This design was run with a modified .lib file in place of the original IHP SG13G2 PDK's. Gate delays, capacitances and power were changed (see the excerpt below), so these are not the results of the original IHP SG13G2. The PDK's .lef, .gds and wire RC files are unchanged.

===== src/rtl/hilo_muldiv_if.sv =====
// Issue/result bundle between EX and the HI/LO multiply-divide unit.
// master: the pipeline side; slave: the hilo_muldiv unit.
interface hilo_muldiv_if #(
  parameter int WIDTH = 32
);
  logic             start;
  logic [2:0]       op;
  logic [WIDTH-1:0] src_a;
  logic [WIDTH-1:0] src_b;
  logic             cancel;
  logic             use_hilo;
  logic             busy;
  logic             done;
  logic             stall;
  logic [WIDTH-1:0] hi;
  logic [WIDTH-1:0] lo;

  modport master (
    output start, op, src_a, src_b, cancel, use_hilo,
    input  busy, done, stall, hi, lo
  );

  modport slave (
    input  start, op, src_a, src_b, cancel, use_hilo,
    output busy, done, stall, hi, lo
  );
endinterface


===== src/rtl/hilo_muldiv.sv =====
// HI/LO register owner. MTHI/MTLO write in one edge; MULT/MULTU/DIV/DIVU
// run iteratively (one bit per cycle) on magnitudes, then a FIX cycle
// applies sign correction and writes HI/LO.
// WIDTH must match the WIDTH of the connected hilo_muldiv_if.
module hilo_muldiv #(
  parameter int WIDTH = 32,
  parameter int CNT_W = 6
) (
  input  logic           clk,
  input  logic           rst_n,
  hilo_muldiv_if.slave   bus
);

  typedef enum logic [1:0] {IDLE, RUN, FIX} state_t;

  localparam logic [CNT_W-1:0] LAST = CNT_W'(WIDTH - 1);

  state_t               state;
  logic [CNT_W-1:0]     cnt;
  logic [2*WIDTH-1:0]   acc;
  logic [WIDTH-1:0]     opnd_b;
  logic [WIDTH-1:0]     raw_a;
  logic                 is_div;
  logic                 neg_q;
  logic                 neg_r;
  logic                 div0;
  logic [WIDTH-1:0]     hi_q;
  logic [WIDTH-1:0]     lo_q;
  logic                 busy_q;
  logic                 done_q;

  logic                 op_signed;
  logic                 op_div;
  logic                 a_neg;
  logic                 b_neg;
  logic [WIDTH-1:0]     a_mag;
  logic [WIDTH-1:0]     b_mag;
  logic [WIDTH:0]       mul_sum;
  logic [WIDTH:0]       div_trial;
  logic [2*WIDTH-1:0]   acc_next;
  logic [2*WIDTH-1:0]   prod_fix;
  logic [WIDTH-1:0]     q_fix;
  logic [WIDTH-1:0]     r_fix;

  assign bus.hi    = hi_q;
  assign bus.lo    = lo_q;
  assign bus.busy  = busy_q;
  assign bus.done  = done_q;
  assign bus.stall = bus.use_hilo && busy_q;

  // Issue decode: operand magnitudes and signs for the accepted op.
  always_comb begin
    op_signed = (bus.op == 3'd0) || (bus.op == 3'd2);
    op_div    = (bus.op == 3'd2) || (bus.op == 3'd3);
    a_neg     = op_signed && bus.src_a[WIDTH-1];
    b_neg     = op_signed && bus.src_b[WIDTH-1];
    a_mag     = a_neg ? (~bus.src_a + 1'b1) : bus.src_a;
    b_mag     = b_neg ? (~bus.src_b + 1'b1) : bus.src_b;
  end

  // One iteration: shift-add for multiply, restoring shift-subtract for
  // divide (remainder in the upper half, quotient bits enter at bit 0).
  always_comb begin
    mul_sum   = {1'b0, acc[2*WIDTH-1:WIDTH]} + (acc[0] ? {1'b0, opnd_b} : '0);
    div_trial = {acc[2*WIDTH-1:WIDTH], acc[WIDTH-1]} - {1'b0, opnd_b};
    if (is_div) begin
      if (!div_trial[WIDTH])
        acc_next = {div_trial[WIDTH-1:0], acc[WIDTH-2:0], 1'b1};
      else
        acc_next = {acc[2*WIDTH-2:0], 1'b0};
    end else begin
      acc_next = {mul_sum, acc[WIDTH-1:1]};
    end
    prod_fix = neg_q ? (~acc + 1'b1) : acc;
    q_fix    = neg_q ? (~acc[WIDTH-1:0] + 1'b1) : acc[WIDTH-1:0];
    r_fix    = neg_r ? (~acc[2*WIDTH-1:WIDTH] + 1'b1) : acc[2*WIDTH-1:WIDTH];
  end

  // Control FSM, datapath registers and HI/LO with registered busy/done.
  always_ff @(posedge clk or negedge rst_n) begin
    if (!rst_n) begin
      state  <= IDLE;
      cnt    <= '0;
      acc    <= '0;
      opnd_b <= '0;
      raw_a  <= '0;
      is_div <= 1'b0;
      neg_q  <= 1'b0;
      neg_r  <= 1'b0;
      div0   <= 1'b0;
      hi_q   <= '0;
      lo_q   <= '0;
      busy_q <= 1'b0;
      done_q <= 1'b0;
    end else begin
      done_q <= 1'b0;
      case (state)
        IDLE: begin
          if (bus.start && !bus.cancel) begin
            case (bus.op)
              3'd4: hi_q <= bus.src_a;
              3'd5: lo_q <= bus.src_a;
              3'd0, 3'd1, 3'd2, 3'd3: begin
                acc    <= {{WIDTH{1'b0}}, (op_div ? a_mag : b_mag)};
                opnd_b <= op_div ? b_mag : a_mag;
                raw_a  <= bus.src_a;
                is_div <= op_div;
                neg_q  <= a_neg ^ b_neg;
                neg_r  <= a_neg;
                div0   <= op_div && (bus.src_b == '0);
                cnt    <= '0;
                busy_q <= 1'b1;
                state  <= RUN;
              end
              default: ;
            endcase
          end
        end
        RUN: begin
          if (bus.cancel) begin
            busy_q <= 1'b0;
            state  <= IDLE;
          end else begin
            acc <= acc_next;
            if (cnt == LAST)
              state <= FIX;
            else
              cnt <= cnt + 1'b1;
          end
        end
        FIX: begin
          if (!bus.cancel) begin
            if (!is_div) begin
              hi_q <= prod_fix[2*WIDTH-1:WIDTH];
              lo_q <= prod_fix[WIDTH-1:0];
            end else if (div0) begin
              hi_q <= raw_a;
              lo_q <= '1;
            end else begin
              hi_q <= r_fix;
              lo_q <= q_fix;
            end
            done_q <= 1'b1;
          end
          busy_q <= 1'b0;
          state  <= IDLE;
        end
        default: state <= IDLE;
      endcase
    end
  end

endmodule


===== src/flat_wrapper.sv =====
// flat-port wrapper written by rule: the top's interface ports become plain ports
module hilo_muldiv_flat 
#(
  parameter int WIDTH = 32,
  parameter int CNT_W = 6
)
  (clk, rst_n, bus_start, bus_op, bus_src_a, bus_src_b, bus_cancel, bus_use_hilo, bus_busy, bus_done, bus_stall, bus_hi, bus_lo);
  hilo_muldiv_if #(.WIDTH(WIDTH)) bus_i ();
  input  logic clk;
  input  logic rst_n;
  input wire logic [$bits(bus_i.start)-1:0] bus_start;
  input wire logic [$bits(bus_i.op)-1:0] bus_op;
  input wire logic [$bits(bus_i.src_a)-1:0] bus_src_a;
  input wire logic [$bits(bus_i.src_b)-1:0] bus_src_b;
  input wire logic [$bits(bus_i.cancel)-1:0] bus_cancel;
  input wire logic [$bits(bus_i.use_hilo)-1:0] bus_use_hilo;
  output wire logic [$bits(bus_i.busy)-1:0] bus_busy;
  output wire logic [$bits(bus_i.done)-1:0] bus_done;
  output wire logic [$bits(bus_i.stall)-1:0] bus_stall;
  output wire logic [$bits(bus_i.hi)-1:0] bus_hi;
  output wire logic [$bits(bus_i.lo)-1:0] bus_lo;
  assign bus_i.start = bus_start;
  assign bus_i.op = bus_op;
  assign bus_i.src_a = bus_src_a;
  assign bus_i.src_b = bus_src_b;
  assign bus_i.cancel = bus_cancel;
  assign bus_i.use_hilo = bus_use_hilo;
  assign bus_busy = bus_i.busy;
  assign bus_done = bus_i.done;
  assign bus_stall = bus_i.stall;
  assign bus_hi = bus_i.hi;
  assign bus_lo = bus_i.lo;
  hilo_muldiv #(.WIDTH(WIDTH), .CNT_W(CNT_W)) u_core (.clk(clk), .rst_n(rst_n), .bus(bus_i));
endmodule

===== config.mk =====
export PLATFORM = ihp-sg13g2
export DESIGN_NAME = hilo_muldiv_flat
export DESIGN_NICKNAME = d
export VERILOG_FILES = /design/src/rtl/hilo_muldiv_if.sv /design/src/rtl/hilo_muldiv.sv /design/src/flat_wrapper.sv
export SDC_FILE = /design/constraint.sdc
export NUM_CORES = 1
export LEC_CHECK = 0
export BUFFER_PORTS_ARGS = -buffer_cell sg13g2_buf_2
export CAP_MARGIN = 0
export CELL_PAD_IN_SITES_DETAIL_PLACEMENT = 0
export CELL_PAD_IN_SITES_GLOBAL_PLACEMENT = 2
export CORE_ASPECT_RATIO = 0.8
export CORE_MARGIN = 20
export CORE_UTILIZATION = 35
export CTS_CLUSTER_SIZE = 6
export DETAILED_ROUTE_END_ITERATION = 10
export GPL_ROUTABILITY_DRIVEN = 0
export LIB_FILES = /design/modified/sg13g2_stdcell_typ_1p20V_25C.lib
export PLACE_DENSITY_LB_ADDON = 0.15
export RECOVER_POWER = 50
export SLEW_MARGIN = 30
export SYNTH_ARGS = -nofsm -noshare
export SYNTH_HDL_FRONTEND = slang
export SYNTH_SLANG_ARGS = --single-unit

===== constraint.sdc =====
create_clock -name clk -period 4 [get_ports clk]
set_input_delay 0 -clock clk [delete_from_list [all_inputs] [get_ports clk]]
set_output_delay 0 -clock clk [all_outputs]
set_load 0.01 [all_outputs]

===== ihp-sg13g2_excerpts/config.mk =====
# Some lines of ihp-sg13g2/config.mk
# The design's config.mk overrides what is set with ?=.
export DONT_USE_CELLS += \
sg13g2_lgcp_1 \
sg13g2_sighold \
sg13g2_slgcp_1 \
sg13g2_dfrbp_2
export MIN_ROUTING_LAYER    ?= Metal2
export MAX_ROUTING_LAYER    ?= Metal5

===== ihp-sg13g2_excerpts/tech.lef =====
# Some lines of ihp-sg13g2/lef/sg13g2_tech.lef
LAYER Metal2
  TYPE ROUTING ;
  DIRECTION VERTICAL ;
  PITCH 0.48 ;
  WIDTH 0.20 ;
END Metal2
LAYER Metal3
  TYPE ROUTING ;
  DIRECTION HORIZONTAL ;
  PITCH 0.42 ;
  WIDTH 0.20 ;
END Metal3
LAYER Metal4
  TYPE ROUTING ;
  DIRECTION VERTICAL ;
  PITCH 0.48 ;
  WIDTH 0.20 ;
END Metal4
LAYER Metal5
  TYPE ROUTING ;
  DIRECTION HORIZONTAL ;
  PITCH 0.42 ;
  WIDTH 0.20 ;
END Metal5
# Some lines of ihp-sg13g2/lef/sg13g2_stdcell.lef
SITE CoreSite
  CLASS CORE ;
  SIZE 0.48 BY 3.78 ;
END CoreSite

===== ihp-sg13g2_excerpts/setRC.tcl =====
# Some lines of ihp-sg13g2/setRC.tcl
# Resistance in kohm and capacitance in pF, per um of wire. Final timing uses extracted values instead.
set_layer_rc -layer Metal2 -resistance 2.53519E-03 -capacitance 1.69121E-04
set_layer_rc -layer Metal3 -resistance 1.54329E-03 -capacitance 1.82832E-04
set_layer_rc -layer Metal4 -resistance 6.31424E-04 -capacitance 1.66454E-04
set_layer_rc -layer Metal5 -resistance 6.84051E-04 -capacitance 8.57431E-05
set_wire_rc -signal -resistance 2.07259E-03 -capacitance 1.73072E-04
set_wire_rc -clock -resistance 2.48603E-03 -capacitance 1.44812E-04

===== ihp-sg13g2_excerpts/modified/cells.lib =====
/* modified .lib: these are not the original PDK's values */
/* An excerpt, not the whole library; the values are the modified ones that the flow read. Cells:
   for some kinds of gate, the type with the most total area after synthesis (run 1). It also covers
   part of the worst setup path after synthesis (run 1). Delay tables are given for some arcs of
   that path, cut to the rows and columns near its slews and loads. Of an arc's conditions, only
   those that set its delay on the path are kept. The other tables are samples, cut to their first
   index points. Everything else is left out. */
/* /design/modified/sg13g2_stdcell_typ_1p20V_25C.lib (modified) */
library (sg13g2_stdcell_typ_1p20V_25C) {
  delay_model : table_lookup;
  capacitive_load_unit (1,pf);
  leakage_power_unit : "1pW";
  time_unit : "1ns";
  voltage_unit : "1V";
  input_threshold_pct_fall : 50;
  input_threshold_pct_rise : 50;
  nom_voltage : 1.2;
  output_threshold_pct_fall : 50;
  output_threshold_pct_rise : 50;
  slew_lower_threshold_pct_fall : 20;
  slew_lower_threshold_pct_rise : 20;
  slew_upper_threshold_pct_fall : 80;
  slew_upper_threshold_pct_rise : 80;
  power_lut_template (POWER_7x7ds1) {
    variable_1 : input_transition_time;
    variable_2 : total_output_net_capacitance;
  }
  lu_table_template (TIMING_DELAY_7x7ds1) {
    variable_1 : input_net_transition;
    variable_2 : total_output_net_capacitance;
  }
  power_lut_template (passive_POWER_7x1ds1) {
    variable_1 : input_transition_time;
  }
  cell (sg13g2_a21o_1) {
    area : 12.7008;
    pin (X) {
      direction : "output";
      function : "((A1*A2)+B1)";
      max_capacitance : 0.3;
      timing () {
        related_pin : "A2";
        timing_sense : positive_unate;
        timing_type : combinational;
        when : "!B1";
        cell_rise (TIMING_DELAY_7x7ds1) {
          index_1 ("0.0186, 0.0966, 0.174");
          index_2 ("0.001, 0.0234, 0.039");
          values ( \
            "0.158372, 0.29037, 0.372472", \
            "0.220494, 0.353284, 0.435381", \
            "0.26586, 0.400698, 0.482931" \
          );
        }
      }
    }
    pin (A1) {
      direction : "input";
      capacitance : 0.00222842;
      rise_capacitance : 0.00222218;
      fall_capacitance : 0.00223466;
    }
    pin (A2) {
      direction : "input";
      capacitance : 0.00230202;
      rise_capacitance : 0.00233814;
      fall_capacitance : 0.00226589;
    }
    pin (B1) {
      direction : "input";
      capacitance : 0.00215794;
      rise_capacitance : 0.00221069;
      fall_capacitance : 0.00210519;
    }
  }
  cell (sg13g2_a21oi_1) {
    area : 9.072;
    cell_leakage_power : 50.3699;
    pin (Y) {
      direction : "output";
      function : "!((A1*A2)+B1)";
      max_capacitance : 0.3;
      internal_power () {
        related_pin : "B1";
        rise_power (POWER_7x7ds1) {
          index_1 ("0.0186, 0.0966");
          index_2 ("0.001, 0.0234");
          values ( \
            "0.00191816, 0.00230087", \
            "0.00186732, 0.00208801" \
          );
        }
      }
    }
    pin (A1) {
      direction : "input";
      capacitance : 0.00247141;
      rise_capacitance : 0.00244845;
      fall_capacitance : 0.00249437;
    }
    pin (A2) {
      direction : "input";
      capacitance : 0.00250058;
      rise_capacitance : 0.00253857;
      fall_capacitance : 0.00246259;
    }
    pin (B1) {
      direction : "input";
      capacitance : 0.0023602;
      rise_capacitance : 0.00241802;
      fall_capacitance : 0.00230239;
    }
  }
  cell (sg13g2_and2_1) {
    area : 9.072;
    cell_leakage_power : 48.1635;
    pin (X) {
      direction : "output";
      function : "(A*B)";
      max_capacitance : 0.3;
    }
    pin (A) {
      direction : "input";
      capacitance : 0.00223745;
      rise_capacitance : 0.00223905;
      fall_capacitance : 0.00223585;
    }
    pin (B) {
      direction : "input";
      capacitance : 0.00223179;
      rise_capacitance : 0.00227876;
      fall_capacitance : 0.00218481;
    }
  }
  cell (sg13g2_and3_1) {
    area : 12.7008;
    pin (X) {
      direction : "output";
      function : "(A*B*C)";
      max_capacitance : 0.3;
      timing () {
        related_pin : "C";
        timing_sense : positive_unate;
        timing_type : combinational;
        cell_rise (TIMING_DELAY_7x7ds1) {
          index_1 ("0.0186, 0.0966");
          index_2 ("0.001, 0.0234, 0.039");
          values ( \
            "0.174013, 0.301368, 0.375907", \
            "0.22308, 0.351539, 0.425912" \
          );
        }
      }
    }
    pin (A) {
      direction : "input";
      capacitance : 0.00223143;
      rise_capacitance : 0.00222517;
      fall_capacitance : 0.00223769;
    }
    pin (B) {
      direction : "input";
      capacitance : 0.00221268;
      rise_capacitance : 0.00224975;
      fall_capacitance : 0.00217562;
    }
    pin (C) {
      direction : "input";
      capacitance : 0.00221978;
      rise_capacitance : 0.00226742;
      fall_capacitance : 0.00217215;
    }
  }
  cell (sg13g2_buf_1) {
    area : 7.2576;
    cell_leakage_power : 61.7775;
    pin (X) {
      direction : "output";
      function : "A";
      max_capacitance : 0.3;
    }
    pin (A) {
      direction : "input";
      capacitance : 0.00205968;
      rise_capacitance : 0.00208638;
      fall_capacitance : 0.00203299;
    }
  }
  cell (sg13g2_buf_2) {
    area : 9.072;
    pin (X) {
      direction : "output";
      function : "A";
      max_capacitance : 0.6;
      timing () {
        related_pin : "A";
        timing_sense : positive_unate;
        timing_type : combinational;
        cell_fall (TIMING_DELAY_7x7ds1) {
          index_1 ("0.0186, 0.0966");
          index_2 ("0.001, 0.0468, 0.078");
          values ( \
            "0.0866877, 0.174047, 0.223943", \
            "0.138207, 0.227412, 0.277428" \
          );
        }
      }
    }
    pin (A) {
      direction : "input";
      capacitance : 0.00238353;
      rise_capacitance : 0.00242333;
      fall_capacitance : 0.00234372;
    }
  }
  cell (sg13g2_dfrbpq_1) {
    area : 48.9888;
    cell_leakage_power : 250.153;
    pin (Q) {
      direction : "output";
      function : "IQ";
      max_capacitance : 0.3;
      timing () {
        related_pin : "CLK";
        timing_sense : non_unate;
        timing_type : rising_edge;
        cell_rise (TIMING_DELAY_7x7ds1) {
          index_1 ("0.0186, 0.0966");
          index_2 ("0.001, 0.0234");
          values ( \
            "0.259478, 0.367783", \
            "0.321846, 0.431105" \
          );
        }
      }
    }
    pin (CLK) {
      direction : "input";
      capacitance : 0.00210496;
      rise_capacitance : 0.00225671;
      fall_capacitance : 0.00192791;
      internal_power () {
        rise_power (passive_POWER_7x1ds1) {
          index_1 ("0.0186, 0.0966, 0.174");
          values ( \
            "0.0157969, 0.0152445, 0.0152823" \
          );
        }
      }
    }
    pin (D) {
      direction : "input";
      capacitance : 0.00107891;
      rise_capacitance : 0.00107124;
      fall_capacitance : 0.00108659;
    }
    pin (RESET_B) {
      direction : "input";
      capacitance : 0.00386586;
      rise_capacitance : 0.00387341;
      fall_capacitance : 0.00385957;
    }
    ff (IQ,IQN) {
      clear : "RESET_B'";
      clocked_on : "CLK";
      next_state : "D";
    }
  }
  cell (sg13g2_inv_1) {
    area : 5.4432;
    cell_leakage_power : 41.5821;
    pin (Y) {
      direction : "output";
      function : "!(A)";
      max_capacitance : 0.3;
      timing () {
        related_pin : "A";
        timing_sense : negative_unate;
        timing_type : combinational;
        cell_rise (TIMING_DELAY_7x7ds1) {
          index_1 ("0.0186, 0.0966, 0.174");
          index_2 ("0.001, 0.0234");
          values ( \
            "0.0275567, 0.113762", \
            "0.0533768, 0.170688", \
            "0.0662755, 0.21578" \
          );
        }
      }
    }
    pin (A) {
      direction : "input";
      capacitance : 0.00243733;
      rise_capacitance : 0.00248132;
      fall_capacitance : 0.00239335;
    }
  }
  cell (sg13g2_mux2_1) {
    area : 18.144;
    cell_leakage_power : 172.437;
    pin (X) {
      direction : "output";
      function : "(!S*A0)+(S*A1)";
      max_capacitance : 0.3;
      timing () {
        related_pin : "A0";
        timing_sense : positive_unate;
        timing_type : combinational;
        cell_rise (TIMING_DELAY_7x7ds1) {
          index_1 ("0.0186, 0.0966");
          index_2 ("0.001, 0.0234, 0.039");
          values ( \
            "0.0987584, 0.187037, 0.242526", \
            "0.143152, 0.231846, 0.287456" \
          );
        }
      }
    }
    pin (A0) {
      direction : "input";
      capacitance : 0.0025303;
      rise_capacitance : 0.00256894;
      fall_capacitance : 0.00249165;
    }
    pin (A1) {
      direction : "input";
      capacitance : 0.002625;
      rise_capacitance : 0.00266348;
      fall_capacitance : 0.00258651;
    }
    pin (S) {
      direction : "input";
      capacitance : 0.00459578;
      rise_capacitance : 0.0046379;
      fall_capacitance : 0.00455367;
    }
  }
  cell (sg13g2_nand2_1) {
    area : 7.2576;
    cell_leakage_power : 50.3723;
    pin (Y) {
      direction : "output";
      function : "!(A*B)";
      max_capacitance : 0.3;
    }
    pin (A) {
      direction : "input";
      capacitance : 0.0023376;
      rise_capacitance : 0.00237139;
      fall_capacitance : 0.00230382;
    }
    pin (B) {
      direction : "input";
      capacitance : 0.00241228;
      rise_capacitance : 0.00250778;
      fall_capacitance : 0.00231676;
    }
  }
  cell (sg13g2_nand4_1) {
    area : 10.8864;
    pin (Y) {
      direction : "output";
      function : "!(A*B*C*D)";
      max_capacitance : 0.3;
      timing () {
        related_pin : "C";
        timing_sense : negative_unate;
        timing_type : combinational;
        cell_rise (TIMING_DELAY_7x7ds1) {
          index_1 ("0.0186, 0.0966, 0.174");
          index_2 ("0.001, 0.0234, 0.039");
          values ( \
            "0.0517957, 0.151704, 0.219249", \
            "0.100269, 0.219468, 0.288382", \
            "0.128356, 0.274922, 0.350356" \
          );
        }
      }
    }
    pin (A) {
      direction : "input";
      capacitance : 0.00232553;
      rise_capacitance : 0.002351;
      fall_capacitance : 0.00230006;
    }
    pin (B) {
      direction : "input";
      capacitance : 0.00243838;
      rise_capacitance : 0.00251665;
      fall_capacitance : 0.00236009;
    }
    pin (C) {
      direction : "input";
      capacitance : 0.00245355;
      rise_capacitance : 0.00254212;
      fall_capacitance : 0.00236497;
    }
    pin (D) {
      direction : "input";
      capacitance : 0.00242947;
      rise_capacitance : 0.00252823;
      fall_capacitance : 0.00233071;
    }
  }
  cell (sg13g2_nor2_1) {
    area : 7.2576;
    cell_leakage_power : 31.5109;
    pin (Y) {
      direction : "output";
      function : "!(A+B)";
      max_capacitance : 0.3;
    }
    pin (A) {
      direction : "input";
      capacitance : 0.00276702;
      rise_capacitance : 0.00274108;
      fall_capacitance : 0.00279295;
    }
    pin (B) {
      direction : "input";
      capacitance : 0.00265634;
      rise_capacitance : 0.00272342;
      fall_capacitance : 0.00258926;
    }
  }
  cell (sg13g2_nor3_1) {
    area : 9.072;
    pin (Y) {
      direction : "output";
      function : "!(A+B+C)";
      max_capacitance : 0.3;
      timing () {
        related_pin : "A";
        timing_sense : negative_unate;
        timing_type : combinational;
        cell_fall (TIMING_DELAY_7x7ds1) {
          index_1 ("0.0186, 0.0966");
          index_2 ("0.001, 0.0234, 0.039");
          values ( \
            "0.0341976, 0.0968006, 0.13809", \
            "0.072577, 0.154578, 0.198622" \
          );
        }
      }
    }
    pin (A) {
      direction : "input";
      capacitance : 0.00273999;
      rise_capacitance : 0.00270282;
      fall_capacitance : 0.00277716;
    }
    pin (B) {
      direction : "input";
      capacitance : 0.00275026;
      rise_capacitance : 0.00274151;
      fall_capacitance : 0.00275901;
    }
    pin (C) {
      direction : "input";
      capacitance : 0.00263787;
      rise_capacitance : 0.00270832;
      fall_capacitance : 0.00256742;
    }
  }
  cell (sg13g2_o21ai_1) {
    area : 9.072;
    cell_leakage_power : 46.8568;
    pin (Y) {
      direction : "output";
      function : "!((A1+A2)*B1)";
      max_capacitance : 0.3;
      timing () {
        related_pin : "A1";
        timing_sense : negative_unate;
        timing_type : combinational;
        cell_rise (TIMING_DELAY_7x7ds1) {
          index_1 ("0.0186, 0.0966");
          index_2 ("0.001, 0.0234");
          values ( \
            "0.114299, 0.382402", \
            "0.163046, 0.437815" \
          );
        }
      }
      internal_power () {
        related_pin : "B1";
        rise_power (POWER_7x7ds1) {
          index_1 ("0.0186, 0.0966");
          index_2 ("0.001, 0.0234");
          values ( \
            "0.00160531, 0.00209212", \
            "0.00145993, 0.00186839" \
          );
        }
      }
    }
    pin (A1) {
      direction : "input";
      capacitance : 0.00266352;
      rise_capacitance : 0.0027367;
      fall_capacitance : 0.00259035;
    }
    pin (A2) {
      direction : "input";
      capacitance : 0.00263907;
      rise_capacitance : 0.00278676;
      fall_capacitance : 0.00249139;
    }
    pin (B1) {
      direction : "input";
      capacitance : 0.00253561;
      rise_capacitance : 0.0026067;
      fall_capacitance : 0.00246452;
    }
  }
  cell (sg13g2_or2_1) {
    area : 9.072;
    cell_leakage_power : 89.6181;
    pin (X) {
      direction : "output";
      function : "(A+B)";
      max_capacitance : 0.3;
    }
    pin (A) {
      direction : "input";
      capacitance : 0.00172812;
      rise_capacitance : 0.00172151;
      fall_capacitance : 0.00173473;
    }
    pin (B) {
      direction : "input";
      capacitance : 0.00160798;
      rise_capacitance : 0.00164427;
      fall_capacitance : 0.00157169;
    }
  }
  cell (sg13g2_or4_1) {
    area : 14.5152;
    pin (X) {
      direction : "output";
      function : "(A+B+C+D)";
      max_capacitance : 0.3;
      timing () {
        related_pin : "B";
        timing_sense : positive_unate;
        timing_type : combinational;
        cell_fall (TIMING_DELAY_7x7ds1) {
          index_1 ("0.0186, 0.0966, 0.174");
          index_2 ("0.001, 0.0234");
          values ( \
            "0.271987, 0.402387", \
            "0.311777, 0.442412", \
            "0.341485, 0.473035" \
          );
        }
      }
    }
    pin (A) {
      direction : "input";
      capacitance : 0.00181149;
      rise_capacitance : 0.00182071;
      fall_capacitance : 0.00180228;
    }
    pin (B) {
      direction : "input";
      capacitance : 0.001748;
      rise_capacitance : 0.00177257;
      fall_capacitance : 0.00172344;
    }
    pin (C) {
      direction : "input";
      capacitance : 0.00172507;
      rise_capacitance : 0.00176076;
      fall_capacitance : 0.00168939;
    }
    pin (D) {
      direction : "input";
      capacitance : 0.0016676;
      rise_capacitance : 0.0017406;
      fall_capacitance : 0.00159461;
    }
  }
  cell (sg13g2_xnor2_1) {
    area : 14.5152;
    cell_leakage_power : 112.965;
    pin (Y) {
      direction : "output";
      function : "!(A^B)";
      max_capacitance : 0.3;
      timing () {
        related_pin : "B";
        timing_sense : non_unate;
        timing_type : combinational;
        cell_rise (TIMING_DELAY_7x7ds1) {
          index_1 ("0.0186, 0.0966");
          index_2 ("0.001, 0.0234, 0.039");
          values ( \
            "0.0862662, 0.329784, 0.494526", \
            "0.138054, 0.395688, 0.560961" \
          );
        }
      }
    }
    pin (A) {
      direction : "input";
      capacitance : 0.00584666;
      rise_capacitance : 0.00588118;
      fall_capacitance : 0.00581214;
    }
    pin (B) {
      direction : "input";
      capacitance : 0.00529184;
      rise_capacitance : 0.00531399;
      fall_capacitance : 0.00526969;
    }
  }
}

The following results are with the modified .lib, not the original.
# [After elaboration in Yosys (flattened, before gate mapping)]
# Index checks and enable logic that the tools add are counted.
[classes] n_eq_ne=17 reduce_logical=22 n_mux=42 bitwise=6 addsub=8
[ops] op="32-bit two-way mux" count=17
[ops] op="64-bit two-way mux" count=6
[ops] op="32-bit by 1-bit adder with 32-bit output, second input constant" count=4
[ops] op="32-bit inverter" count=4
[ops] op="32-bit one-hot mux with 2 select lines" count=2
[ops] op="64-bit one-hot mux with 2 select lines" count=1
[ops] op="64-bit by 1-bit adder with 64-bit output, second input constant" count=1
[ops] op="64-bit inverter" count=1
[ops] op="32-bit by 33-bit adder with 33-bit output" count=1
[ops] op="33-bit by 32-bit subtractor with 33-bit output" count=1
[ops] op="32-bit logical NOT" count=1
[ops] op="6-bit two-way mux" count=4
[ops] op="4-bit AND reduction" count=4
[ops] op="2-bit inequality test, second input constant" count=7
[ops] op="6-bit one-hot mux with 2 select lines" count=1
[ops] op="2-bit two-way mux" count=4
[ops] op="6-bit by 1-bit adder with 6-bit output, second input constant" count=1
[ops] op="3-bit by 2-bit equality test with 1-bit output, second input constant" count=2
[ops] op="3-bit equality test, second input constant" count=2
[ops] op="6-bit by 5-bit equality test with 1-bit output, second input constant" count=1
[ops] op="3-bit AND reduction" count=2
[ops] op="1-bit logical AND" count=5
[ops] op="1-bit two-way mux" count=5
[ops] op="5-bit AND reduction" count=1
[ops] op="15 further kinds" count=17
[word_totals] wordCells=108 out_inout_bits=67 register_bits=206

# [Depth between registers and ports, before layout]
# Gate-level depths: netlist (run 1).
[depth] ltp_word=8 depth_mapped=20 depth_no_buf=13

# [Worst setup path before layout (run 1)]
# Ideal clock, no wire load.
[synth_path] kind="reg2reg" from="register u_core.opnd_b[18]" to="register u_core.acc[62]" arrival_ps=3549 t_required_ps=3753 path_slack_ps=204 stages_incl_launch_ff=20 setup_time_ps=247 path_cell_list="dfrbpq_1 -> buf_4 -> buf_4 -> nor3_1 -> or4_1 -> a221oi_1 -> buf_2 -> and3_1 -> buf_4 -> a221oi_1 -> and4_1 -> buf_2 -> o21ai_1 -> buf_2 -> nand4_1 -> nand4_1 -> a21oi_2 -> xnor2_1 -> a21o_1 -> nand4_1"
[synth_between] elab_chain_len=5 word_cells_on_any_way=7
[synth_rtl] item="start, declared" line_no="hilo_muldiv.sv:21" source="logic [WIDTH-1:0] opnd_b;"
[synth_rtl] item="start signal, assigned" line_no="hilo_muldiv.sv:105" source="opnd_b <= op_div ? b_mag : a_mag;"
[synth_rtl] item="32-bit two-way mux / 33-bit by 32-bit subtractor with 33-bit output (equally long branches)" line_no="hilo_muldiv.sv:64, hilo_muldiv.sv:65"
[synth_rtl] item="32-bit by 33-bit adder with 33-bit output / 64-bit two-way mux (equally long branches)" line_no="hilo_muldiv.sv:64, hilo_muldiv.sv:67"
[synth_rtl] item="64-bit two-way mux *" line_no="hilo_muldiv.sv:66" source="if (is_div) begin"
[synth_rtl] item="64-bit two-way mux *" line_no="hilo_muldiv.sv:120" source="if (bus.cancel) begin"
[synth_rtl] item="64-bit one-hot mux with 2 select lines *" line_no="hilo_muldiv.sv:97" source="case (state)"
[synth_rtl] item="end signal, assigned" line_no="hilo_muldiv.sv:104" source="acc <= {{WIDTH{1'b0}}, (op_div ? a_mag : b_mag)};"
[synth_rtl] item="end signal, assigned" line_no="hilo_muldiv.sv:124" source="acc <= acc_next;"
[synth_rtl] item="end, declared" line_no="hilo_muldiv.sv:20" source="logic [2*WIDTH-1:0] acc;"
# Every way passes the cells marked *; elsewhere a longest branch is shown, timed or not. The select of a mux whose other input is x is not followed.
# A chain may end at the register's enable or synchronous reset.

# [Final worst setup path (run 1)]
[layout_path] from="register u_core.acc[0]" to="register u_core.acc[62]"
[layout_between] elab_chain_len=5
[layout_rtl] item="32-bit two-way mux" line_no="hilo_muldiv.sv:64" source="mul_sum = {1'b0, acc[2*WIDTH-1:WIDTH]} + (acc[0] ? {1'b0, opnd_b} : '0);"
[layout_rtl] item="32-bit by 33-bit adder with 33-bit output" line_no="hilo_muldiv.sv:64"
[layout_rtl] item="64-bit two-way mux" line_no="hilo_muldiv.sv:66"
[layout_rtl] item="64-bit two-way mux" line_no="hilo_muldiv.sv:120"
[layout_rtl] item="64-bit one-hot mux with 2 select lines" line_no="hilo_muldiv.sv:97"
# No other way between the ends. The select of a mux whose other input is x is not followed.

# [Cells and area after synthesis (run 1), for the excerpt's cell types]
[synth_cells_by_type] lib_cell="dfrbpq_1" count=206 area_um2=10091.7
[synth_cells_by_type] lib_cell="o21ai_1" count=314 area_um2=2848.6
[synth_cells_by_type] lib_cell="a21oi_1" count=264 area_um2=2395.0
[synth_cells_by_type] lib_cell="xnor2_1" count=144 area_um2=2090.2
[synth_cells_by_type] lib_cell="buf_1" count=271 area_um2=1966.8
[synth_cells_by_type] lib_cell="nand2_1" count=266 area_um2=1930.5
[synth_cells_by_type] lib_cell="nor2_1" count=214 area_um2=1553.1
[synth_cells_by_type] lib_cell="a21o_1" count=70 area_um2=889.1
[synth_cells_by_type] lib_cell="nor3_1" count=84 area_um2=762.0
[synth_cells_by_type] lib_cell="buf_2" count=81 area_um2=734.8
[synth_cells_by_type] lib_cell="inv_1" count=106 area_um2=577.0
[synth_cells_by_type] lib_cell="mux2_1" count=25 area_um2=453.6
[synth_cells_by_type] lib_cell="or2_1" count=41 area_um2=372.0
[synth_cells_by_type] lib_cell="and2_1" count=39 area_um2=353.8
[synth_cells_by_type] lib_cell="nand4_1" count=30 area_um2=326.6
[synth_cells_by_type] lib_cell="and3_1" count=18 area_um2=228.6
[synth_cells_by_type] lib_cell="or4_1" count=13 area_um2=188.7
[synth_cells_by_type] lib_cell="types not in the excerpt (19)" count=461 area_um2=5688.9
[synth_cells_by_type] lib_cell="all cells" count=2647 area_um2=33451.0

# [Cell delays on the worst setup path before layout (run 1)]
# Ideal clock, no wire load.
[synth_launch] kind="reg2reg" launch_clock_arrival_ns=0.0000
[synth_path_arcs] lib_cell="dfrbpq_1" pins="CLK -> Q" edges="rise -> rise" input_transition_ns=0.0000 load_pF=0.0035 arc_delay_ns=0.2567 t_out_ns=0.2567
[synth_path_arcs] lib_cell="buf_4" pins="A -> X" edges="rise -> rise" input_transition_ns=0.0445 load_pF=0.0080 arc_delay_ns=0.1285 t_out_ns=0.3852
[synth_path_arcs] lib_cell="buf_4" pins="A -> X" edges="rise -> rise" input_transition_ns=0.0382 load_pF=0.0316 arc_delay_ns=0.1512 t_out_ns=0.5364
[synth_path_arcs] lib_cell="nor3_1" pins="A -> Y" edges="rise -> fall" input_transition_ns=0.0694 load_pF=0.0017 arc_delay_ns=0.0616 t_out_ns=0.5980
[synth_path_arcs] lib_cell="or4_1" pins="B -> X" edges="fall -> fall" input_transition_ns=0.0386 load_pF=0.0024 arc_delay_ns=0.2904 t_out_ns=0.8884
[synth_path_arcs] lib_cell="a221oi_1" pins="B1 -> Y" edges="fall -> rise" input_transition_ns=0.0603 load_pF=0.0024 arc_delay_ns=0.2292 t_out_ns=1.1176
[synth_path_arcs] lib_cell="buf_2" pins="A -> X" edges="rise -> rise" input_transition_ns=0.1920 load_pF=0.0094 arc_delay_ns=0.1920 t_out_ns=1.3096
[synth_path_arcs] lib_cell="and3_1" pins="C -> X" edges="rise -> rise" input_transition_ns=0.0548 load_pF=0.0035 arc_delay_ns=0.2111 t_out_ns=1.5207
[synth_path_arcs] lib_cell="buf_4" pins="A -> X" edges="rise -> rise" input_transition_ns=0.0672 load_pF=0.0100 arc_delay_ns=0.1481 t_out_ns=1.6688
[synth_path_arcs] lib_cell="a221oi_1" pins="A2 -> Y" edges="rise -> fall" input_transition_ns=0.0422 load_pF=0.0046 arc_delay_ns=0.1526 t_out_ns=1.8215
[synth_path_arcs] lib_cell="and4_1" pins="D -> X" edges="fall -> fall" input_transition_ns=0.1656 load_pF=0.0023 arc_delay_ns=0.2438 t_out_ns=2.0652
[synth_path_arcs] lib_cell="buf_2" pins="A -> X" edges="fall -> fall" input_transition_ns=0.0436 load_pF=0.0108 arc_delay_ns=0.1219 t_out_ns=2.1872
[synth_path_arcs] lib_cell="o21ai_1" pins="A1 -> Y" edges="fall -> rise" input_transition_ns=0.0435 load_pF=0.0024 arc_delay_ns=0.1470 t_out_ns=2.3342
[synth_path_arcs] lib_cell="buf_2" pins="A -> X" edges="rise -> rise" input_transition_ns=0.1099 load_pF=0.0143 arc_delay_ns=0.1682 t_out_ns=2.5024
[synth_path_arcs] lib_cell="nand4_1" pins="D -> Y" edges="rise -> fall" input_transition_ns=0.0627 load_pF=0.0024 arc_delay_ns=0.1682 t_out_ns=2.6706
[synth_path_arcs] lib_cell="nand4_1" pins="C -> Y" edges="fall -> rise" input_transition_ns=0.1265 load_pF=0.0071 arc_delay_ns=0.1466 t_out_ns=2.8172
[synth_path_arcs] lib_cell="a21oi_2" pins="A1 -> Y" edges="rise -> fall" input_transition_ns=0.1085 load_pF=0.0053 arc_delay_ns=0.1441 t_out_ns=2.9613
[synth_path_arcs] lib_cell="xnor2_1" pins="B -> Y" edges="fall -> rise" input_transition_ns=0.0946 load_pF=0.0049 arc_delay_ns=0.1812 t_out_ns=3.1424
[synth_path_arcs] lib_cell="a21o_1" pins="A2 -> X" edges="rise -> rise" input_transition_ns=0.1540 load_pF=0.0025 arc_delay_ns=0.2634 t_out_ns=3.4059
[synth_path_arcs] lib_cell="nand4_1" pins="C -> Y" edges="rise -> fall" input_transition_ns=0.0564 load_pF=0.0011 arc_delay_ns=0.1431 t_out_ns=3.5489
[synth_capture] arrival_ns=3.5489 t_required_ns=3.7533 path_slack_ns=0.2044

The following results are with the modified .lib, not the original.
==> metrics.csv, run 1 <==
metric,value,unit
run status,"finished, violations left",
failing checks,negative setup slack,
Setup WS post-layout,-0.3457,ns
number of global-route vias before repair,20650,
Hold WC Path Type,primary input to flip-flop,
Core Area,0.09393,mm2
setup violators final,64,
boundary pin count,139,
Hold EP,u_core.raw_a[17],
Critical Path AT,4.51,ns
Post-Synthesis Mean Instance Area,12.64,um2
max-fanout violation count,0,
leakage,1842,nW
Reg-to-Reg Start,u_core.acc[0],
YS warnings,1,
Worst setup SP type,flip-flop,
CTS tree,done,
CTS max path bufs,3,
die footprint,0.1221,mm2
DR DRC count,0,
Tap Count,0,
pwr/cell area,323.4,mW/mm2
Synth-to-Final Area Change,20.22,%
CP Capture Type,flip-flop,
WS Path Type,flip-flop to flip-flop,
largest net degree at the start of global routing,9,
Std-Cell Rows,72,
period utilization,108.6,%
post-synthesis cell area,0.03345,mm2
antenna cells,0,
Die W,385.7,um
DP Worst Slack,-0.4765,ns
antenna violations before repair,0,
Tot GR Track Use,10.96,%
fin nets,3242,
HPWL after DPL,84.99,mm
Worst slew margin,56.33,%
initial drt markers,1170,
Worst-path clk slew,0.03,ns
crit path launch,u_core.acc[0],
# port buffers,138,
critical path data required time,4.16,ns
worst hold path cell count,3,
wire length of the first global-routing pass,153.4,mm
cells after synthesis,2647,
# H-tree levels,3,
vias,20300,
hold path start,bus_src_a[17],
total grt overflow,0,
clk_skew,0.01333,ns
"Clk Latency, worst-skew pair",0.41,ns
share of cells above drive strength 1,10.84,%
register area share after synthesis,30.17,%
antenna-violating nets left,0,
Initial Util,35.62,%
VDD IR max,9.713,mV
R2R cell count,16,
predominant post-synthesis flop cell,dfrbpq_1,
CTS Root Buffer Type,buf_16,
CTS Buf Count,44,
"commonest non-fill, non-tap cell in the layout",buf_1,
unrepaired setup endpoints after global routing,true,
fin util,42.82,%
Synth cell types,36,
Post-Syn Nets,2719,
Final Max Tran Viols,0,
minimum clock period,4.346,ns
die height,316.5,um
Max Cap Viol,0,
Max Fclk,230.1,MHz
Post-Route WL,105.0,mm
Sink Count,206,
power after layout,13.00,mW
worst slew pin tran,1.095,ns
"Hold Vio Cnt, Final",0,
critical-path maximum fanout,8,
average wire per cell in the routed design,33.09,um
reg2reg end,u_core.acc[62],
most frequent cells in the layout,"buf_1 (670), o21ai_1 (314), nand2_1 (255)",
Seq cells post-synth,206,
Vias per Instance,6.394,
Worst R2R Setup Slack,-0.35,ns
DR pass1 iterations,5,
worst max-delay path, cell delays in order (launching register included):
cell and delay [ns]:
dfrbpq_2 0.39, buf_8 0.18, buf_4 0.17, and3_1 0.24
nor4_1 0.07, a221oi_1 0.21, nor2_1 0.16, a221oi_1 0.44
and4_2 0.58, o21ai_1 0.20, buf_2 0.19, nand4_1 0.09
nand4_1 0.25, a21oi_2 0.20, xnor2_1 0.25, a21o_1 0.31
nand4_1 0.16
worst max-delay path by stage:
stage	end	slack, ns	cells after the start
5_1_grt	u_core.acc[62]	-0.62	16
3_3_place_gp	u_core.opnd_b[29]	-0.40	16
3_5_place_dp	u_core.bus.hi[17]	-0.48	15
4_1_cts	u_core.acc[55]	-0.23	18
6_report	u_core.acc[62]	-0.35	16
2_1_floorplan	u_core.acc[62]	0.20	19
cells in the mapped netlist (14+ instances only):
cell type / number / area, um2
buf_4: 28 / 406.4
and2_1: 39 / 353.8
inv_1: 106 / 577.0
a21oi_1: 264 / 2395
nor4_1: 16 / 174.2
buf_1: 271 / 1967
a22oi_1: 76 / 824.5
or2_1: 41 / 372.0
nand2_1: 266 / 1931
nor2_1: 214 / 1553
xor2_1: 59 / 856.4
and3_1: 18 / 228.6
nor2b_1: 34 / 308.4
nor3_1: 84 / 762.0
xnor2_1: 144 / 2090
nand3_1: 57 / 517.1
nand4_1: 30 / 326.6
a21o_1: 70 / 889.1
or3_1: 14 / 177.8
buf_2: 81 / 734.8
a221oi_1: 75 / 1089
nand2b_1: 55 / 499.0
o21ai_1: 314 / 2849
mux2_1: 25 / 453.6
dfrbpq_1: 206 / 10090
cell families (layout without fill, tap and decap cells):
kind of cell | count (synthesis) | in the layout | share of synthesized area [%]
buffers and inverters | 497 | 1024 | 11.81
DFF | 206 | 206 | 30.17
AOI/OAI and AO/OA | 802 | 802 | 24.18
and+or+nand+nor | 914 | 914 | 23.68
muxes | 25 | 25 | 1.356
xor gates and xnor gates | 203 | 203 | 8.809
flip-flops by register name, indices dropped and copies added (netlist names):
name and flops:
u_core.acc 64, u_core.raw_a 32, u_core.bus.done 1, u_core.bus.busy 1, u_core.state 2, u_core.neg_r 1, u_core.opnd_b 32, u_core.is_div 1
u_core.cnt 6, u_core.bus.hi 32, u_core.neg_q 1, u_core.bus.lo 32, u_core.div0 1
per-stage QoR:
step / instances / hold slack, ns / area, um2 / TNS (ns)
after floorplan: 2647 / 0.1195 / 33450 / 0
after CTS: 3140 / 0.003305 / 39450 / -5.514
after detailed placement: 3028 / 0.3159 / 36280 / -19.46
final: 3174 / 0.05577 / 40220 / -9.248
after global routing: 3174 / 0.02849 / 40220 / -30.02
after global placement: 3028 / 0.3103 / 36280 / -12.63
metal layers:
metal	vias up	global-route usage, %	wire length, um
Metal5	-	0	84
Metal4	6	0.2342	3401
Metal3	516	18.99	49490
Metal2	9592	25.26	52060
Metal1	10180	-	-
what timing repair did:
action,CTS,global route
hold endpoints to repair,19,0
endpoints found under the setup margin,73,75
setup buffers,46,42
hold buffers,17,0
pin swaps,67,140
resized for setup,64,104
area by class of cell:
| type | instances | area (um2) |
|---|---|---|
| Multi-Input combinational cell | 1944 | 19800 |
| Clock inverter | 1 | 10.89 |
| Inverter | 107 | 589.7 |
| Clock buffer | 49 | 2223 |
| Sequential cell | 206 | 10110 |
| Fill cell | 6061 | 53710 |
| Timing Repair Buffer | 867 | 7481 |
power by group:
part           internal [mW]  switching (mW)
sequential              4.97           0.312
clock                   2.00           0.734
combinational           2.32            2.67
No activity file was read; power rests on OpenSTA's default activity.
==> run 2: changes to the inputs <==
--- a/config.mk
+++ b/config.mk
@@ -16,6 +16,7 @@
 export DETAILED_ROUTE_END_ITERATION = 10
 export GPL_ROUTABILITY_DRIVEN = 0
 export LIB_FILES = /design/modified/sg13g2_stdcell_typ_1p20V_25C.lib
+export MAX_ROUTING_LAYER = Metal4
 export PLACE_DENSITY_LB_ADDON = 0.15
 export RECOVER_POWER = 50
 export SLEW_MARGIN = 30
The following results are with the modified .lib, not the original.
==> run 2 against run 1 <==
The flow still finishes with violations (negative setup slack). Critical endpoint unchanged. Power about the same. Fmax about the same. Sequential power about the same. Via count increased by 0.45%.
==> metrics.csv, run 2 (synthesis results as in run 1) <==
metric,value,unit,change
Post-DP Area,0.03628,mm2,unchanged
Critical Path AT,4.51,ns,about the same
"Hold Vio Cnt, Final",0,,unchanged
CTS max path bufs,3,,unchanged
DR pass1 iterations,5,,unchanged
antenna cells,0,,unchanged
minimum clock period,4.346,ns,about the same
Synth-to-Final Area Change,20.22,%,unchanged
Initial Util,35.62,%,unchanged
vias,20390,,was 20300
average wire per cell in the routed design,33.06,um,was 33.09 um
critical path data required time,4.16,ns,about the same
CTS Root Buffer Type,buf_16,,unchanged
Tap Count,0,,unchanged
hold path start,bus_src_a[14],,was bus_src_a[17]
Hold WC Path Type,primary input to flip-flop,,unchanged
Core Area,0.09393,mm2,unchanged
crit-path cells,buf_8 -> buf_4 -> and3_1 -> nor4_1 -> a221oi_1 -> nor2_1 -> a221oi_1 -> and4_2 -> o21ai_1 -> buf_2 -> nand4_1 -> nand4_1 -> a21oi_2 -> xnor2_1 -> a21o_1 -> nand4_1,,unchanged
max-fanout violation count,0,,unchanged
boundary pin count,139,,unchanged
critical-path maximum fanout,8,,unchanged
HPWL after DPL,84.99,mm,unchanged
Max Fclk,230.1,MHz,about the same
wire length of the first global-routing pass,153.4,mm,about the same
Sink Count,206,,unchanged
DR DRC count,0,,unchanged
largest net degree at the start of global routing,9,,unchanged
Std-Cell Rows,72,,unchanged
Clk pwr share,21.1,%,about the same
Pint,9.291,mW,about the same
initial drt markers,1237,,was 1170
Die W,385.7,um,unchanged
"Slowest-stage cell, CP",and4_2,,unchanged
"most used cell, CP",nand4_1,,unchanged
antenna violations before repair,0,,unchanged
CTS tree,done,,unchanged
"commonest non-fill, non-tap cell in the layout",buf_1,,unchanged
largest reg by FF count,u_core.acc,,unchanged
Tot GR Track Use,15.17,%,was 10.96%
run status,"finished, violations left",,unchanged
switch share,28.55,%,was 28.54%
period utilization,108.6,%,about the same
# port buffers,138,,unchanged
"Design Area, Final",0.04022,mm2,unchanged
# H-tree levels,3,,unchanged
Post-Route WL,104.9,mm,was 105.0 mm
"Clk Latency, worst-skew pair",0.41,ns,about the same
Reg-to-Reg Start,u_core.acc[0],,unchanged
Fin Hold WS,0.04710,ns,was 0.05577 ns
CTS Buf Count,44,,unchanged
Setup WS post-layout,-0.3459,ns,was -0.3457 ns
die footprint,0.1221,mm2,unchanged
die height,316.5,um,unchanged
Slowest Stage Delay on Critical Path,0.58,ns,about the same
setup violators final,62,,was 64
CP top delay family,simple AND/OR/NAND/NOR gates,,unchanged
Vias per Instance,6.423,,was 6.394
most frequent cells in the layout,"buf_1 (670), o21ai_1 (314), nand2_1 (255)",,unchanged
Seq pwr share,40.6,%,about the same
combinational power share,38.3,%,was 38.4%
CP bufs+invs,3,,unchanged
share of cells above drive strength 1,10.84,%,unchanged
crit path launch,u_core.acc[0],,unchanged
unrepaired setup endpoints after global routing,true,,unchanged
failing checks,negative setup slack,,unchanged
fin nets,3242,,unchanged
number of global-route vias before repair,20850,,was 20650
max FFs per register,64,,unchanged
Max Cap Viol,0,,unchanged
VDD IR max,9.744,mV,was 9.713 mV
Worst setup SP type,flip-flop,,unchanged
Worst-path clk slew,0.03,ns,about the same
NetSw,3.713,mW,was 3.712 mW
CP Capture Type,flip-flop,,unchanged
pwr/cell area,323.4,mW/mm2,about the same
total grt overflow,0,,unchanged
antenna-violating nets left,0,,unchanged
WS Path Type,flip-flop to flip-flop,,unchanged
Worst slew margin,57.74,%,was 56.33%
worst slew pin tran,1.060,ns,was 1.095 ns
leakage,1842,nW,unchanged
Final Max Tran Viols,0,,unchanged
clk_skew,0.01518,ns,was 0.01333 ns
Final TNS setup,-9.766,ns,was -9.248 ns
==> run 2: repair_timing <==
item,CTS,global route
setup endpoints to repair,73,75
setup buffers,46,42
endpoints found under the hold margin,19,0
hold buffers,17,0
gates resized for setup,64,104
pin swaps,67,140
==> run 2: layout make-up <==
| class | instances | area [um2] |
|---|---|---|
| multi-input cells | 1944 | 19800 |
| clock buffers | 49 | 2223 |
| fillers | 6061 | 53710 |
| repair buffers | 867 | 7481 |
| flip-flops and latches | 206 | 10110 |
| clock inverters | 1 | 10.89 |
| inverters | 107 | 589.7 |
==> run 2: path summary, 6_finish.rpt <==
check                                   end  slack (ns)  depth (start not counted)
max reg2reg                  u_core.acc[62]       -0.35                         16
max in group asynchronous    u_core.acc[38]        2.15                          5
min in group asynchronous  u_core.raw_a[26]        0.26                          1
min reg2reg                   u_core.cnt[5]        0.47                          1
max                          u_core.acc[62]       -0.35                         16
min                        u_core.raw_a[14]        0.05                          3
==> run 2: per-layer routing <==
layer | track usage (%) | up-vias | routed length [um]
Metal5 | - | - | 0
Metal4 | 0.2727 | 0 | 3499
Metal3 | 19.01 | 536 | 49690
Metal2 | 25.19 | 9675 | 51740
Metal1 | - | 10180 | -
==> run 2: worst min-delay path: cells and delay by family <==
kind,cells,cell delay (ns)
buffers and inverters,2,0.24
AOI/OAI and AO/OA,1,0.15
==> run 2: stage by stage <==
step / std cells / power [mW] / setup slack, ns / utilization, %
final: 3174 / 13.01 / -0.3459 / 42.82
after global routing: 3174 / 13.68 / -0.6218 / 42.82
after CTS: 3140 / 12.82 / -0.2318 / 42.00
after detailed placement: 3028 / 9.801 / -0.4765 / 38.63
after global placement: 3028 / 9.772 / -0.4038 / 38.63
after floorplan: 2647 / 8.206 / 0.2043 / -
==> run 2: power by group through the flow <==
stage          registers [mW]  logic [mW]  clock network [mW]
2_1_floorplan            5.11        3.10                   0
3_3_place_gp             5.31        4.47                   0
6_report                 5.28        4.99                2.74
5_1_grt                  5.33        5.48                2.86
4_1_cts                  5.28        4.77                2.76
3_5_place_dp             5.32        4.48                   0
==> run 3: changes to the inputs <==
--- a/config.mk
+++ b/config.mk
@@ -19,6 +19,7 @@
 export MAX_ROUTING_LAYER = Metal4
 export PLACE_DENSITY_LB_ADDON = 0.15
 export RECOVER_POWER = 50
+export SETUP_SLACK_MARGIN = 0.3
 export SLEW_MARGIN = 30
 export SYNTH_ARGS = -nofsm -noshare
 export SYNTH_HDL_FRONTEND = slang
==> constraint.sdc (replaced) <==
create_clock -name clk -period 4 [get_ports clk]
set_input_delay 0 -clock clk [delete_from_list [all_inputs] [get_ports clk]]
set_output_delay 0 -clock clk [all_outputs]
set_load 0.05 [all_outputs]
The following results are with the modified .lib, not the original.
==> run 3 against run 2 <==
The run still ends with negative setup slack unresolved. Flip-flop and latch count unchanged. Via count rose by 1.7%. Die area is the same. Fmax is 14% lower. Setup slack worse by 0.68 ns. Largest cell class unchanged. Highest routed layer unchanged.
==> metrics.csv, run 3 (synthesis results as in run 1) <==
metric,value,unit,change
run status,"finished, violations left",,unchanged
failing checks,negative setup slack,,unchanged
max FFs per register,64,,unchanged
antenna violations before repair,1,,was 0
NetSw,3.976,mW,was 3.713 mW
fillers,6035,,was 6061
"Hold Vio Cnt, Final",0,,unchanged
setup violators final,67,,was 62
Critical Path AT,5.21,ns,was 4.51 ns
HPWL after DPL,84.49,mm,was 84.99 mm
wire length of the first global-routing pass,154.3,mm,was 153.4 mm
Final Max Tran Viols,0,,unchanged
crit path launch,u_core.opnd_b[1],,was u_core.acc[0]
"commonest non-fill, non-tap cell in the layout",buf_1,,unchanged
WS Path Type,flip-flop to flip-flop,,unchanged
fin nets,3285,,was 3242
Clk pwr share,20.3,%,was 21.1%
Max Cap Viol,0,,unchanged
Worst Setup EP,u_core.acc[34],,was u_core.acc[62]
CTS Buf Count,44,,unchanged
vias,20730,,was 20390
antenna cells,0,,unchanged
worst slew pin tran,0.7533,ns,was 1.060 ns
period utilization,125.6,%,was 108.6%
average wire per cell in the routed design,32.74,um,was 33.06 um
share of cells above drive strength 1,11.87,%,was 10.84%
die footprint,0.1221,mm2,unchanged
Core Area,0.09393,mm2,unchanged
Std-Cell Rows,72,,unchanged
antenna-violating nets left,0,,unchanged
worst hold path cell count,3,,unchanged
pwr/cell area,328.7,mW/mm2,was 323.4 mW/mm2
number of global-route vias before repair,20800,,was 20850
combinational power share,40.7,%,was 38.3%
max-fanout violation count,0,,unchanged
CTS Root Buffer Type,buf_16,,unchanged
Vias per Instance,6.445,,was 6.423
Reg-to-Reg Start,u_core.opnd_b[1],,was u_core.acc[0]
Synth-to-Final Area Change,22.61,%,was 20.22%
Worst setup SP type,flip-flop,,unchanged
CP bufs+invs,27,,was 3
"most used cell, CP",buf_1,,was nand4_1
# port buffers,138,,unchanged
critical-path maximum fanout,4,,was 8
reg2reg end,u_core.acc[34],,was u_core.acc[62]
initial drt markers,1270,,was 1237
Setup WS post-layout,-1.025,ns,was -0.3459 ns
unrepaired setup endpoints after global routing,true,,unchanged
Levels on crit path,36,,was 16
die height,316.5,um,unchanged
clk_skew,0.01630,ns,was 0.01518 ns
DR DRC count,0,,unchanged
area of the multi-input gates,0.01978,mm2,was 0.01980 mm2
Pint,9.503,mW,was 9.291 mW
R2R cell count,36,,was 16
Worst-path clk slew,0.04,ns,was 0.03 ns
Worst R2R Setup Slack,-1.03,ns,was -0.35 ns
fin util,43.67,%,was 42.82%
Worst slew margin,69.96,%,was 57.74%
Tap Count,0,,unchanged
CP top delay family,buffers and inverters,,was simple AND/OR/NAND/NOR gates
critical path data required time,4.18,ns,was 4.16 ns
Slowest Stage Delay on Critical Path,0.31,ns,was 0.58 ns
"Clk Latency, worst-skew pair",0.41,ns,about the same
# H-tree levels,3,,unchanged
switch share,29.49,%,was 28.55%
minimum clock period,5.025,ns,was 4.346 ns
largest net degree at the start of global routing,9,,unchanged
total grt overflow,0,,unchanged
VDD IR max,11.63,mV,was 9.744 mV
Reg area,0.01011,mm2,unchanged
Hold WC Path Type,primary input to flip-flop,,unchanged
Seq pwr share,38.9,%,was 40.6%
leakage,1825,nW,was 1842 nW
Tot GR Track Use,15.18,%,was 15.17%
DP Worst Slack,-0.6578,ns,was -0.4765 ns
boundary pin count,139,,unchanged
Max Fclk,199.0,MHz,was 230.1 MHz
Initial Util,35.62,%,unchanged
DR pass1 iterations,5,,unchanged
"Slowest-stage cell, CP",dfrbpq_2,,was and4_2
most frequent cells in the layout,"buf_1 (671), o21ai_1 (314), nand2_1 (251)",,"was buf_1 (670), o21ai_1 (314), nand2_1 (255)"
CTS max path bufs,3,,unchanged
Final TNS setup,-14.13,ns,was -9.766 ns
Die W,385.7,um,unchanged
CP Capture Type,flip-flop,,unchanged
CTS tree,done,,unchanged
Sink Count,206,,unchanged
Post-Route WL,105.3,mm,was 104.9 mm
largest reg by FF count,u_core.acc,,unchanged
## run 3: cell count changes in the layout (fill, tap and decap cells not counted), moves of 3 or more
cell / delta
a21oi_1: +8
nand2_2: +4
nor2_1: -3
nor2_2: +3
buf_2: +26
nand2_1: -4
buf_16: +10
a21oi_2: -8
buf_8: +4
## run 3: cell type report
type	count	share of cell area (%)
inverters	107	1.429
clock buffers	49	5.419
flip-flops and latches	206	24.65
clock inverters	1	0.02654
repair buffers	910	20.25
multi-input cells	1944	48.23
## run 3: repair_timing
| item | 4_1_cts | 5_1_grt |
|---|---|---|
| resized for setup | 129 | 72 |
| endpoints found under the hold margin | 21 | 0 |
| hold buffers | 19 | 0 |
| setup buffers | 94 | 33 |
| pin swaps | 125 | 103 |
| endpoints found under the setup margin | 74 | 86 |
## run 3: per-layer routing
metal	GRT usage, %	vias to the layer above	routed length, um	part of all wire, %
Metal5	-	-	0	0
Metal4	0.1957	0	4095	3.9
Metal3	18.35	596	48290	46
Metal2	26.13	9862	52950	50
Metal1	-	10280	-	-
## run 3: worst min-delay path by stage
stage,start,end,slack [ns]
6_report,bus_src_b[31],u_core.div0,0.05
5_1_grt,bus_src_a[12],u_core.raw_a[12],0.04
4_1_cts,bus_src_b[31],u_core.div0,0.01
3_5_place_dp,bus_src_a[19],u_core.raw_a[19],0.35
3_3_place_gp,bus_src_a[19],u_core.raw_a[19],0.35
2_1_floorplan,rst_n,u_core.acc[0],0.16
## run 3: power by group through the flow
| stage | registers (mW) | clock network (mW) | logic (mW) |
|---|---|---|---|
| 2_1_floorplan | 5.32 | 0 | 3.11 |
| 3_3_place_gp | 5.28 | 0 | 4.70 |
| 3_5_place_dp | 5.28 | 0 | 4.74 |
| 4_1_cts | 5.25 | 2.75 | 5.33 |
| 5_1_grt | 5.30 | 2.85 | 5.99 |
| 6_report | 5.25 | 2.74 | 5.49 |
## run 3: per-stage QoR
stage               total power, mW  instances  area [um2]  hold WS (ns)
detailed placement            10.02       3021       36230        0.3536
finish                        13.48       3217       41020       0.04943
global route                  14.14       3217       41020       0.03518
global placement              9.975       3021       36230        0.3472
CTS                           13.33       3184       40410       0.01037
floorplan                     8.428       2647       33480        0.1610
## run 3: tightest hold or removal path: cells and delay by family
kind                   cells  cell delay, ns
AO/OA/AOI/OAI              1            0.16
buffers and inverters      1            0.14
AND/OR/NAND/NOR            1            0.10
